==> src/rtl/i2c_req_arbiter.sv <==
// Round-robin share of one I2C master FSM between NUM_REQ requesters, one transaction at a time.
// gnt/m_en one cycle after req is sampled, done one cycle after m_done; held requests wait while busy.
module i2c_req_arbiter #(
  parameter int NUM_REQ     = 4,
  parameter int ADDR_W      = 7,
  parameter int DATA_W      = 8,
  parameter int TIMEOUT_CYC = 1023
) (
  input  logic                      i2c_clk_in,
  input  logic                      resetN,
  input  logic [NUM_REQ-1:0]        req,
  input  logic [NUM_REQ*ADDR_W-1:0] req_addr,
  input  logic [NUM_REQ-1:0]        req_rw,
  input  logic [NUM_REQ*DATA_W-1:0] req_wdata,
  output logic [NUM_REQ-1:0]        gnt,
  output logic [NUM_REQ-1:0]        done,
  output logic [DATA_W-1:0]         rsp_rdata,
  output logic                      rsp_nack,
  output logic                      rsp_timeout,
  output logic                      busy,
  output logic                      m_en,
  output logic                      m_rw,
  output logic [ADDR_W-1:0]         m_addr,
  output logic [DATA_W-1:0]         m_wdata,
  output logic                      m_abort,
  input  logic                      m_busy,
  input  logic                      m_done,
  input  logic                      m_nack,
  input  logic [DATA_W-1:0]         m_rdata
);

  localparam int IDX_W = $clog2(NUM_REQ);
  localparam int WD_W  = $clog2(TIMEOUT_CYC + 1);
  // The abort fires on the edge where the counter would reach TIMEOUT_CYC.
  localparam logic [WD_W-1:0] WD_LAST = WD_W'(TIMEOUT_CYC - 1);

  typedef enum logic [1:0] {IDLE, LAUNCH, WAIT_DONE, RESP} state_t;

  state_t           state;
  logic [IDX_W-1:0] ptr;
  logic [IDX_W-1:0] idx;
  logic [WD_W-1:0]  wdog;
  logic             win_vld;
  logic [IDX_W-1:0] win_idx;

  // Scan from farthest to nearest so the first requester after ptr ends up winning.
  always_comb begin
    win_vld = 1'b0;
    win_idx = '0;
    for (int k = NUM_REQ; k >= 1; k--) begin
      if (req[IDX_W'((int'(ptr) + k) % NUM_REQ)]) begin
        win_vld = 1'b1;
        win_idx = IDX_W'((int'(ptr) + k) % NUM_REQ);
      end
    end
  end

  always_ff @(posedge i2c_clk_in or negedge resetN) begin
    if (!resetN) begin
      state       <= IDLE;
      ptr         <= IDX_W'(NUM_REQ - 1);
      idx         <= '0;
      wdog        <= '0;
      gnt         <= '0;
      done        <= '0;
      rsp_rdata   <= '0;
      rsp_nack    <= 1'b0;
      rsp_timeout <= 1'b0;
      busy        <= 1'b0;
      m_en        <= 1'b0;
      m_rw        <= 1'b0;
      m_addr      <= '0;
      m_wdata     <= '0;
      m_abort     <= 1'b0;
    end else begin
      gnt     <= '0;
      done    <= '0;
      m_abort <= 1'b0;
      case (state)
        IDLE: begin
          if (win_vld) begin
            idx     <= win_idx;
            m_addr  <= req_addr[win_idx*ADDR_W +: ADDR_W];
            m_rw    <= req_rw[win_idx];
            m_wdata <= req_wdata[win_idx*DATA_W +: DATA_W];
            gnt     <= NUM_REQ'(1) << win_idx;
            m_en    <= 1'b1;
            busy    <= 1'b1;
            wdog    <= '0;
            state   <= LAUNCH;
          end
        end
        LAUNCH, WAIT_DONE: begin
          wdog <= wdog + 1'b1;
          // Completion beats the watchdog when both land on the same edge.
          if (m_done) begin
            m_en        <= 1'b0;
            done        <= NUM_REQ'(1) << idx;
            rsp_rdata   <= m_rw ? m_rdata : '0;
            rsp_nack    <= m_nack;
            rsp_timeout <= 1'b0;
            state       <= RESP;
          end else if (wdog == WD_LAST) begin
            m_en        <= 1'b0;
            m_abort     <= 1'b1;
            done        <= NUM_REQ'(1) << idx;
            rsp_rdata   <= '0;
            rsp_nack    <= 1'b0;
            rsp_timeout <= 1'b1;
            state       <= RESP;
          end else if (state == LAUNCH && m_busy) begin
            m_en  <= 1'b0;
            state <= WAIT_DONE;
          end
        end
        RESP: begin
          ptr         <= idx;
          rsp_rdata   <= '0;
          rsp_nack    <= 1'b0;
          rsp_timeout <= 1'b0;
          busy        <= 1'b0;
          state       <= IDLE;
        end
        default: state <= IDLE;
      endcase
    end
  end

endmodule
==> config.mk <==
export PLATFORM = ihp-sg13g2
export DESIGN_NAME = i2c_req_arbiter
export DESIGN_NICKNAME = d
export VERILOG_FILES = /design/src/rtl/i2c_req_arbiter.sv
export SDC_FILE = /design/constraint.sdc
export NUM_CORES = 1
export LEC_CHECK = 0
export BUFFER_PORTS_ARGS = -buffer_cell sg13g2_buf_4
export CAP_MARGIN = 40
export CORE_ASPECT_RATIO = 1.4
export CORE_MARGIN = 20
export CORE_UTILIZATION = 25
export CTS_CLUSTER_DIAMETER = 200
export DETAILED_ROUTE_END_ITERATION = 8
export GPL_TIMING_DRIVEN = 0
export MAX_ROUTING_LAYER = Metal4
export SLEW_MARGIN = 15
export SYNTH_ARGS = -nofsm -noshare
export SYNTH_HDL_FRONTEND = slang
export SYNTH_SLANG_ARGS = --single-unit
==> constraint.sdc <==
create_clock -name i2c_clk_in -period 1.4 [get_ports i2c_clk_in]
set_input_delay 0.35 -clock i2c_clk_in [delete_from_list [all_inputs] [get_ports i2c_clk_in]]
set_output_delay 0.35 -clock i2c_clk_in [all_outputs]
set_load 0.01 [all_outputs]
==> ihp-sg13g2_excerpts/config.mk <==
# Excerpt of ihp-sg13g2/config.mk
# The design's config.mk overrides what is set with ?=.
export DONT_USE_CELLS += \
sg13g2_lgcp_1 \
sg13g2_sighold \
sg13g2_slgcp_1 \
sg13g2_dfrbp_2
export IO_PLACER_V ?= Metal2
export IO_PLACER_H ?= Metal3
export MIN_ROUTING_LAYER    ?= Metal2
export MAX_ROUTING_LAYER    ?= Metal5
==> ihp-sg13g2_excerpts/tech.lef <==
# Excerpt of ihp-sg13g2/lef/sg13g2_tech.lef
LAYER Metal1
  TYPE ROUTING ;
  DIRECTION HORIZONTAL ;
  PITCH 0.42 ;
  WIDTH 0.16 ;
END Metal1
LAYER Metal2
  TYPE ROUTING ;
  DIRECTION VERTICAL ;
  PITCH 0.48 ;
  WIDTH 0.20 ;
END Metal2
LAYER Metal3
  TYPE ROUTING ;
  DIRECTION HORIZONTAL ;
  PITCH 0.42 ;
  WIDTH 0.20 ;
END Metal3
LAYER Metal4
  TYPE ROUTING ;
  DIRECTION VERTICAL ;
  PITCH 0.48 ;
  WIDTH 0.20 ;
END Metal4
LAYER Metal5
  TYPE ROUTING ;
  DIRECTION HORIZONTAL ;
  PITCH 0.42 ;
  WIDTH 0.20 ;
END Metal5
# Excerpt of ihp-sg13g2/lef/sg13g2_stdcell.lef
SITE CoreSite
  CLASS CORE ;
  SIZE 0.48 BY 3.78 ;
END CoreSite
==> ihp-sg13g2_excerpts/setRC.tcl <==
# Excerpt of ihp-sg13g2/setRC.tcl
# Resistance in kohm and capacitance in pF, per um of wire. Final timing uses extracted values instead.
set_layer_rc -layer Metal2 -resistance 2.53519E-03 -capacitance 1.69121E-04
set_layer_rc -layer Metal3 -resistance 1.54329E-03 -capacitance 1.82832E-04
set_layer_rc -layer Metal4 -resistance 6.31424E-04 -capacitance 1.66454E-04
set_layer_rc -layer Metal5 -resistance 6.84051E-04 -capacitance 8.57431E-05
set_wire_rc -signal -resistance 2.07259E-03 -capacitance 1.73072E-04
set_wire_rc -clock -resistance 2.48603E-03 -capacitance 1.44812E-04
==> ihp-sg13g2_excerpts/cells.lib <==
/* Parts of the Liberty data used for synthesis and timing (excerpt, values as in the source). It
   holds, for a selection of cell families, the type with the most instances after synthesis. It
   also covers part of the worst setup path after layout. Delay tables are given for some arcs of
   that path. Where several tables fit an arc's edges, the slowest sets its delay; tables that set
   no delay on this path are left out. The other tables are samples, cut to their first index
   points. Everything else is left out. */
/* ihp-sg13g2/lib/sg13g2_stdcell_typ_1p20V_25C.lib */
library (sg13g2_stdcell_typ_1p20V_25C) {
  delay_model : table_lookup;
  capacitive_load_unit (1,pf);
  leakage_power_unit : "1pW";
  time_unit : "1ns";
  voltage_unit : "1V";
  input_threshold_pct_fall : 50;
  input_threshold_pct_rise : 50;
  nom_temperature : 25;
  nom_voltage : 1.2;
  output_threshold_pct_fall : 50;
  output_threshold_pct_rise : 50;
  slew_lower_threshold_pct_fall : 20;
  slew_lower_threshold_pct_rise : 20;
  slew_upper_threshold_pct_fall : 80;
  slew_upper_threshold_pct_rise : 80;
  operating_conditions (sg13g2_stdcell_typ_1p20V_25C) {
    process : 1;
    temperature : 25;
    voltage : 1.2;
  }
  power_lut_template (POWER_7x7ds1) {
    variable_1 : input_transition_time;
    variable_2 : total_output_net_capacitance;
  }
  lu_table_template (TIMING_DELAY_7x7ds1) {
    variable_1 : input_net_transition;
    variable_2 : total_output_net_capacitance;
  }
  power_lut_template (passive_POWER_7x1ds1) {
    variable_1 : input_transition_time;
  }
  cell (sg13g2_a221oi_1) {
    area : 14.5152;
    pin (Y) {
      direction : "output";
      function : "!((A1*A2)+(B1*B2)+C1)";
      timing () {
        related_pin : "C1";
        timing_sense : negative_unate;
        timing_type : combinational;
        when : "(!A1 * !A2 * B1 * !B2)";
        cell_rise (TIMING_DELAY_7x7ds1) {
          index_1 ("0.0186, 0.0966, 0.174, 0.3294, 0.6408, 1.263, 2.5074");
          index_2 ("0.001, 0.0234, 0.039, 0.0648, 0.108, 0.18, 0.3");
          values ( \
            "0.0608354, 0.227885, 0.341697, 0.529318, 0.843513, 1.36626, 2.23792", \
            "0.0892334, 0.26018, 0.37449, 0.563122, 0.87719, 1.40026, 2.27207", \
            "0.109292, 0.292247, 0.406441, 0.594483, 0.909389, 1.43285, 2.30499", \
            "0.137198, 0.353747, 0.473468, 0.66322, 0.977477, 1.50082, 2.3732", \
            "0.175883, 0.451569, 0.591102, 0.796462, 1.11776, 1.64131, 2.51338", \
            "0.228116, 0.588272, 0.763505, 1.01112, 1.37087, 1.91693, 2.78838", \
            "0.29925, 0.771963, 1.00366, 1.3207, 1.76815, 2.39893, 3.33436" \
          );
        }
      }
    }
    pin (A1) {
      direction : "input";
      capacitance : 0.00296655;
    }
    pin (A2) {
      direction : "input";
      capacitance : 0.00300247;
    }
    pin (B1) {
      direction : "input";
      capacitance : 0.00292453;
    }
    pin (B2) {
      direction : "input";
      capacitance : 0.00302059;
    }
    pin (C1) {
      direction : "input";
      capacitance : 0.0028559;
    }
  }
  cell (sg13g2_buf_8) {
    area : 23.5872;
    pin (X) {
      direction : "output";
      function : "A";
      timing () {
        related_pin : "A";
        timing_sense : positive_unate;
        timing_type : combinational;
        cell_fall (TIMING_DELAY_7x7ds1) {
          index_1 ("0.0186, 0.0966, 0.174, 0.3294, 0.6408, 1.263, 2.5074");
          index_2 ("0.001, 0.1872, 0.312, 0.5184, 0.864, 1.44, 2.4");
          values ( \
            "0.0630408, 0.128584, 0.164302, 0.222447, 0.319423, 0.480942, 0.749679", \
            "0.100198, 0.166951, 0.202729, 0.260967, 0.357986, 0.519298, 0.787991", \
            "0.124937, 0.193854, 0.229647, 0.287936, 0.384826, 0.546217, 0.814808", \
            "0.160674, 0.234479, 0.270332, 0.328381, 0.425315, 0.58644, 0.855168", \
            "0.209615, 0.292884, 0.329405, 0.386781, 0.483137, 0.643491, 0.912004", \
            "0.270826, 0.368124, 0.405768, 0.465241, 0.5607, 0.720198, 0.98756", \
            "0.347584, 0.465706, 0.509064, 0.569767, 0.666411, 0.82741, 1.09411" \
          );
        }
      }
    }
    pin (A) {
      direction : "input";
      capacitance : 0.00856578;
    }
  }
  cell (sg13g2_dfrbpq_1) {
    area : 48.9888;
    cell_leakage_power : 510.516;
    pin (Q) {
      direction : "output";
      function : "IQ";
    }
    pin (CLK) {
      direction : "input";
      capacitance : 0.00276968;
      internal_power () {
        rise_power (passive_POWER_7x1ds1) {
          index_1 ("0.0186, 0.0966, 0.174");
          values ( \
            "0.0110468, 0.0106605, 0.0106869" \
          );
        }
      }
    }
    pin (D) {
      direction : "input";
      capacitance : 0.00141962;
    }
    pin (RESET_B) {
      direction : "input";
      capacitance : 0.00508666;
    }
    ff (IQ,IQN) {
      clear : "RESET_B'";
      clocked_on : "CLK";
      next_state : "D";
    }
  }
  cell (sg13g2_inv_1) {
    area : 5.4432;
    cell_leakage_power : 63.0032;
    pin (Y) {
      direction : "output";
      function : "!(A)";
    }
    pin (A) {
      direction : "input";
      capacitance : 0.00286745;
    }
  }
  cell (sg13g2_nand2_1) {
    area : 7.2576;
    cell_leakage_power : 81.2456;
    pin (Y) {
      direction : "output";
      function : "!(A*B)";
    }
    pin (A) {
      direction : "input";
      capacitance : 0.00288593;
    }
    pin (B) {
      direction : "input";
      capacitance : 0.00297812;
    }
  }
  cell (sg13g2_nor2_1) {
    area : 7.2576;
    cell_leakage_power : 82.9235;
    pin (Y) {
      direction : "output";
      function : "!(A+B)";
    }
    pin (A) {
      direction : "input";
      capacitance : 0.00304068;
    }
    pin (B) {
      direction : "input";
      capacitance : 0.00291906;
    }
  }
  cell (sg13g2_o21ai_1) {
    area : 9.072;
    cell_leakage_power : 126.64;
    pin (Y) {
      direction : "output";
      function : "!((A1+A2)*B1)";
      internal_power () {
        related_pin : "B1";
        rise_power (POWER_7x7ds1) {
          index_1 ("0.0186, 0.0966");
          index_2 ("0.001, 0.0234, 0.039");
          values ( \
            "0.00172614, 0.00224959, 0.00224182", \
            "0.00156982, 0.00200902, 0.00204874" \
          );
        }
      }
    }
    pin (A1) {
      direction : "input";
      capacitance : 0.00337155;
    }
    pin (A2) {
      direction : "input";
      capacitance : 0.0033406;
    }
    pin (B1) {
      direction : "input";
      capacitance : 0.00320963;
    }
  }
  cell (sg13g2_or2_1) {
    area : 9.072;
    pin (X) {
      direction : "output";
      function : "(A+B)";
      timing () {
        related_pin : "B";
        timing_sense : positive_unate;
        timing_type : combinational;
        cell_fall (TIMING_DELAY_7x7ds1) {
          index_1 ("0.0186, 0.0966, 0.174, 0.3294, 0.6408, 1.263, 2.5074");
          index_2 ("0.001, 0.0234, 0.039, 0.0648, 0.108, 0.18, 0.3");
          values ( \
            "0.0860163, 0.150795, 0.186651, 0.244755, 0.340859, 0.500857, 0.767174", \
            "0.117977, 0.183621, 0.219802, 0.277703, 0.373874, 0.533891, 0.800031", \
            "0.140645, 0.207804, 0.244218, 0.302437, 0.398807, 0.558768, 0.825166", \
            "0.173712, 0.24389, 0.280525, 0.338969, 0.435678, 0.595908, 0.862273", \
            "0.219241, 0.296161, 0.333912, 0.39195, 0.488291, 0.648049, 0.914875", \
            "0.278542, 0.368128, 0.406942, 0.465618, 0.561354, 0.720658, 0.987016", \
            "0.355177, 0.464747, 0.507278, 0.568846, 0.667107, 0.827075, 1.09223" \
          );
        }
      }
    }
    pin (A) {
      direction : "input";
      capacitance : 0.00246875;
    }
    pin (B) {
      direction : "input";
      capacitance : 0.00229712;
    }
  }
}
Use of the excerpt's cells after synthesis.
Instances and area: o21ai_1 (count 76, area 689.5 um^2); inv_1 (count 65, area 353.8 um^2); dfrbpq_1 (count 53, area 2596.4 um^2); nand2_1 (count 37, area 268.5 um^2); nor2_1 (count 26, area 188.7 um^2); a221oi_1 (count 23, area 333.8 um^2); or2_1 (count 6, area 54.4 um^2); buf_8 (count 2, area 47.2 um^2); types not in the excerpt (23) (count 160, area 1698.2 um^2); total (count 448, area 6230.6 um^2).

Worst setup path after layout, arc by arc. Loads are pin plus wire capacitance. Wire resistance can move a delay away from a plain table lookup.

Path type: reg2reg. Launch clock arrival: 0.1725 ns.

Arc by arc: dfrbpq_1 (timing arc CLK to Q, edge in and out rise to fall, input wire delay 0.0000 ns, slew at the input 0.0316 ns, output load 0.0035 pF, arc delay 0.1667 ns); buf_2 (timing arc A to X, edge in and out fall to fall, input wire delay 0.0000 ns, slew at the input 0.0211 ns, output load 0.0321 pF, arc delay 0.1036 ns); or2_1 (timing arc B to X, edge in and out fall to fall, input wire delay 0.0005 ns, slew at the input 0.0610 ns, output load 0.0042 pF, arc delay 0.1127 ns); buf_4 (timing arc A to X, edge in and out fall to fall, input wire delay 0.0000 ns, slew at the input 0.0314 ns, output load 0.0431 pF, arc delay 0.0974 ns); or2_1 (timing arc A to X, edge in and out fall to fall, input wire delay 0.0011 ns, slew at the input 0.0466 ns, output load 0.0046 pF, arc delay 0.1137 ns); buf_2 (timing arc A to X, edge in and out fall to fall, input wire delay 0.0000 ns, slew at the input 0.0320 ns, output load 0.0301 pF, arc delay 0.1063 ns); buf_8 (timing arc A to X, edge in and out fall to fall, input wire delay 0.0003 ns, slew at the input 0.0580 ns, output load 0.0224 pF, arc delay 0.0893 ns); buf_4 (timing arc A to X, edge in and out fall to fall, input wire delay 0.0003 ns, slew at the input 0.0249 ns, output load 0.0495 pF, arc delay 0.0987 ns); a221oi_1 (timing arc C1 to Y, edge in and out fall to rise, input wire delay 0.0004 ns, slew at the input 0.0513 ns, output load 0.0053 pF, arc delay 0.1054 ns); a21oi_1 (timing arc A2 to Y, edge in and out rise to fall, input wire delay 0.0000 ns, slew at the input 0.1383 ns, output load 0.0045 pF, arc delay 0.0999 ns); a21o_1 (timing arc B1 to X, edge in and out fall to fall, input wire delay 0.0000 ns, slew at the input 0.0584 ns, output load 0.0040 pF, arc delay 0.1153 ns).

Arrival time: 1.3841 ns. Required time: 1.4605 ns. Setup slack: 0.0764 ns.

==> impl_metrics.ini <==
[die]
start_util_pct = 25.83
tap_cells = 0
die_h_um = 226.8
rows = 48
io_pins = 118
die_width_um = 173.4
design.core.area_um2 = 24120
die-area_um2 = 39330

[min_path]
min_to = rsp_timeout
min_from = rsp_timeout
hold_path_class = reg2reg
hold_path_depth = 2

[flow_run]
cap_violations = 0

[final_layout]
nets = 690
area_growth_pct = 35.73
antenna_cells = 0
drive_gt1_share_pct = 27.21
final_area_um2 = 8457
nFillCells = 1600
layoutNonFillerInstCount = 610

[routing]
vias = 3660
routed_via_density = 6.000
first_iter_violations = 214
finalWirelength_mm = 17.44
wl_per_cell_um = 28.59
drc_errors = 0
postRouteAntennaNets = 0
dr.pass1.iters = 4

[clock_network]
clk_latency_ps = 170
numCtsBuffers = 9
cts-root-buf = buf_8
cts.path.max_buffers = 2
cts_tree = done
path_clk_slew_ps = 30
clock_sinks = 53
htree_num_levels = 3

[logic_synthesis]
synthMuxAreaShare_pct = 4.659
synth_top_flop_cell = dfrbpq_1
synth_compound_area_share_pct = 21.08
synth_most_common_cell = o21ai_1
synth_area_per_cell_um2 = 13.91
syn_nets = 529
synthCells = 448
synth_xor_area_share_pct = 0.2330
ys_ff_latch = 53
syn_area_um2 = 6231
synth_comb_area_leader = simple AND/OR/NAND/NOR gates
synthSimpleGateAreaFrac_pct = 21.14
synthDistinctLibCells = 31
synthTopCellsByArea = dfrbpq_1, o21ai_1, inv_1
ys.warnings.count = 1
synth_common_cells = o21ai_1, inv_1, dfrbpq_1
yosysSeqAreaShare_pct = 41.67
synth_area_leader_cell = dfrbpq_1
synthDominantCellAreaShare_pct = 41.67

[power]
peakVddDrop_mv = 10.25
power_density_nw_per_um2 = 832.4
leakage_uw = 1.028

[worst_setup_path]
worstSetupPathType = reg2reg
crit_arrival_ps = 1380
worstSetupEndpointType = flop
required_ps = 1460
start_kind = flop
crit_fanout = 8
r2r-start = state[1]
reg2reg_slack_ps = 80
r2r_cells = 10
timing.rr.end = m_wdata[1]

[sta]
drv_fanout = 0
slew_viol_final = 0
finalSetupTns_ps = 0
post-route-min-period_ps = 1324
rsz0062_at_grt = no
max_freq_mhz = 755.5
setup_viol_count_final = 0
tightest_slew_ps = 299.6
finalClockSkew_ps = 3.709
setup_ws_ps = 76.41
hold_viol_final = 0
post-route-period-util_pct = 94.54
relSlewSlack_pct = 88.05

[placed_design]
placed_area_um2 = 8081
port_buffers = 112
dp_cells = 591
dpl.hpwl_mm = 14.50
dp_slack_ps = -469.8
finalWeightedCongestion = 0.7184

[grt]
track_usage_pct = 8.277
grt_remaining_overflow = 0
grt_max_degree = 9
antenna_found_initial = 0
grt_pass1_vias = 3793
grt_pass1_wl_mm = 26.26

[run_status]
outcome = completed
routing by layer:
| metal | GRT usage, % | wire [um] |
|---|---|---|
| Metal5 | - | 0 |
| Metal4 | 0.3009 | 750 |
| Metal3 | 8.847 | 7300 |
| Metal2 | 15.50 | 9386 |
cell families after synthesis:
group | Yosys count
compound gates | 127
xor+xnor | 1
buf+inv | 100
flops | 53
mux | 16
simple gates | 151
power breakdown:
part	switching [uW]	internal, uW	total, uW
registers	193	2800	3000
clock network	364	480	845
logic	1690	1510	3200
total	2250	4790	7040
repair_timing:
action                     CTS  global route
hold buffers                 0             0
pin swaps                    3             4
setup buffers                4             3
setup endpoints to repair   20            32
resized for setup           11            15
cells in the final DEF, fill, tap and decap left out, types with 13 or more instances in the layout:
cell and instances:
inv_1 68, nand2_1 36, nand3_1 13, mux2_1 16, buf_4 126, nor2_1 26
buf_2 18, and2_1 13, nand2b_1 16, dfrbpq_1 53, nor3_1 17, a221oi_1 23
a21oi_1 18, o21ai_1 76, buf_1 37
layout make-up:
cell class | count | area [um2] | share of cell area [%]
Buffer | 34 | 342.9 | 4.055
Sequential cell | 53 | 2596 | 30.70
Clock buffer | 9 | 212.3 | 2.510
Timing Repair Buffer | 150 | 1989 | 23.51
Clock inverter | 3 | 16.33 | 0.1931
Inverter | 66 | 361.1 | 4.269
Multi-Input combinational cell | 295 | 2939 | 34.76
flip-flops by register name (all words and copies together) (netlist names), 2 cells and up:
register / cells
done: 4
rsp_rdata: 8
m_wdata: 8
m_addr: 7
wdog: 10
gnt: 4
ptr: 2
state: 2
idx: 2
how the worst max path moves through the flow:
stage | from | to | slack, ps
global placement | req[1] | m_addr[0] | -80
CTS | state[1] | m_addr[4] | 10
detailed placement | req[1] | m_addr[0] | -470
finish | state[1] | m_wdata[1] | 80
floorplan | req[1] | m_addr[0] | 70
global route | state[1] | m_wdata[2] | 1
critical path: stages, from the launching register on:
cell	delay (ps)
dfrbpq_1	170
buf_2	100
or2_1	110
buf_4	100
or2_1	110
buf_2	110
buf_8	90
buf_4	100
a221oi_1	110
a21oi_1	100
a21o_1	120
metrics by stage:
step           total power, uW  hold slack [ps]  utilization [%]
5_1_grt                   7487            316.3            35.06
2_1_floorplan             4789            282.6                -
4_1_cts                   7055            306.5            34.71
6_report                  7040            300.0            35.06
3_5_place_dp              6124            295.4            33.50
3_3_place_gp              5904            289.8            32.57
Note: power is estimated with default switching activity, not from simulation.
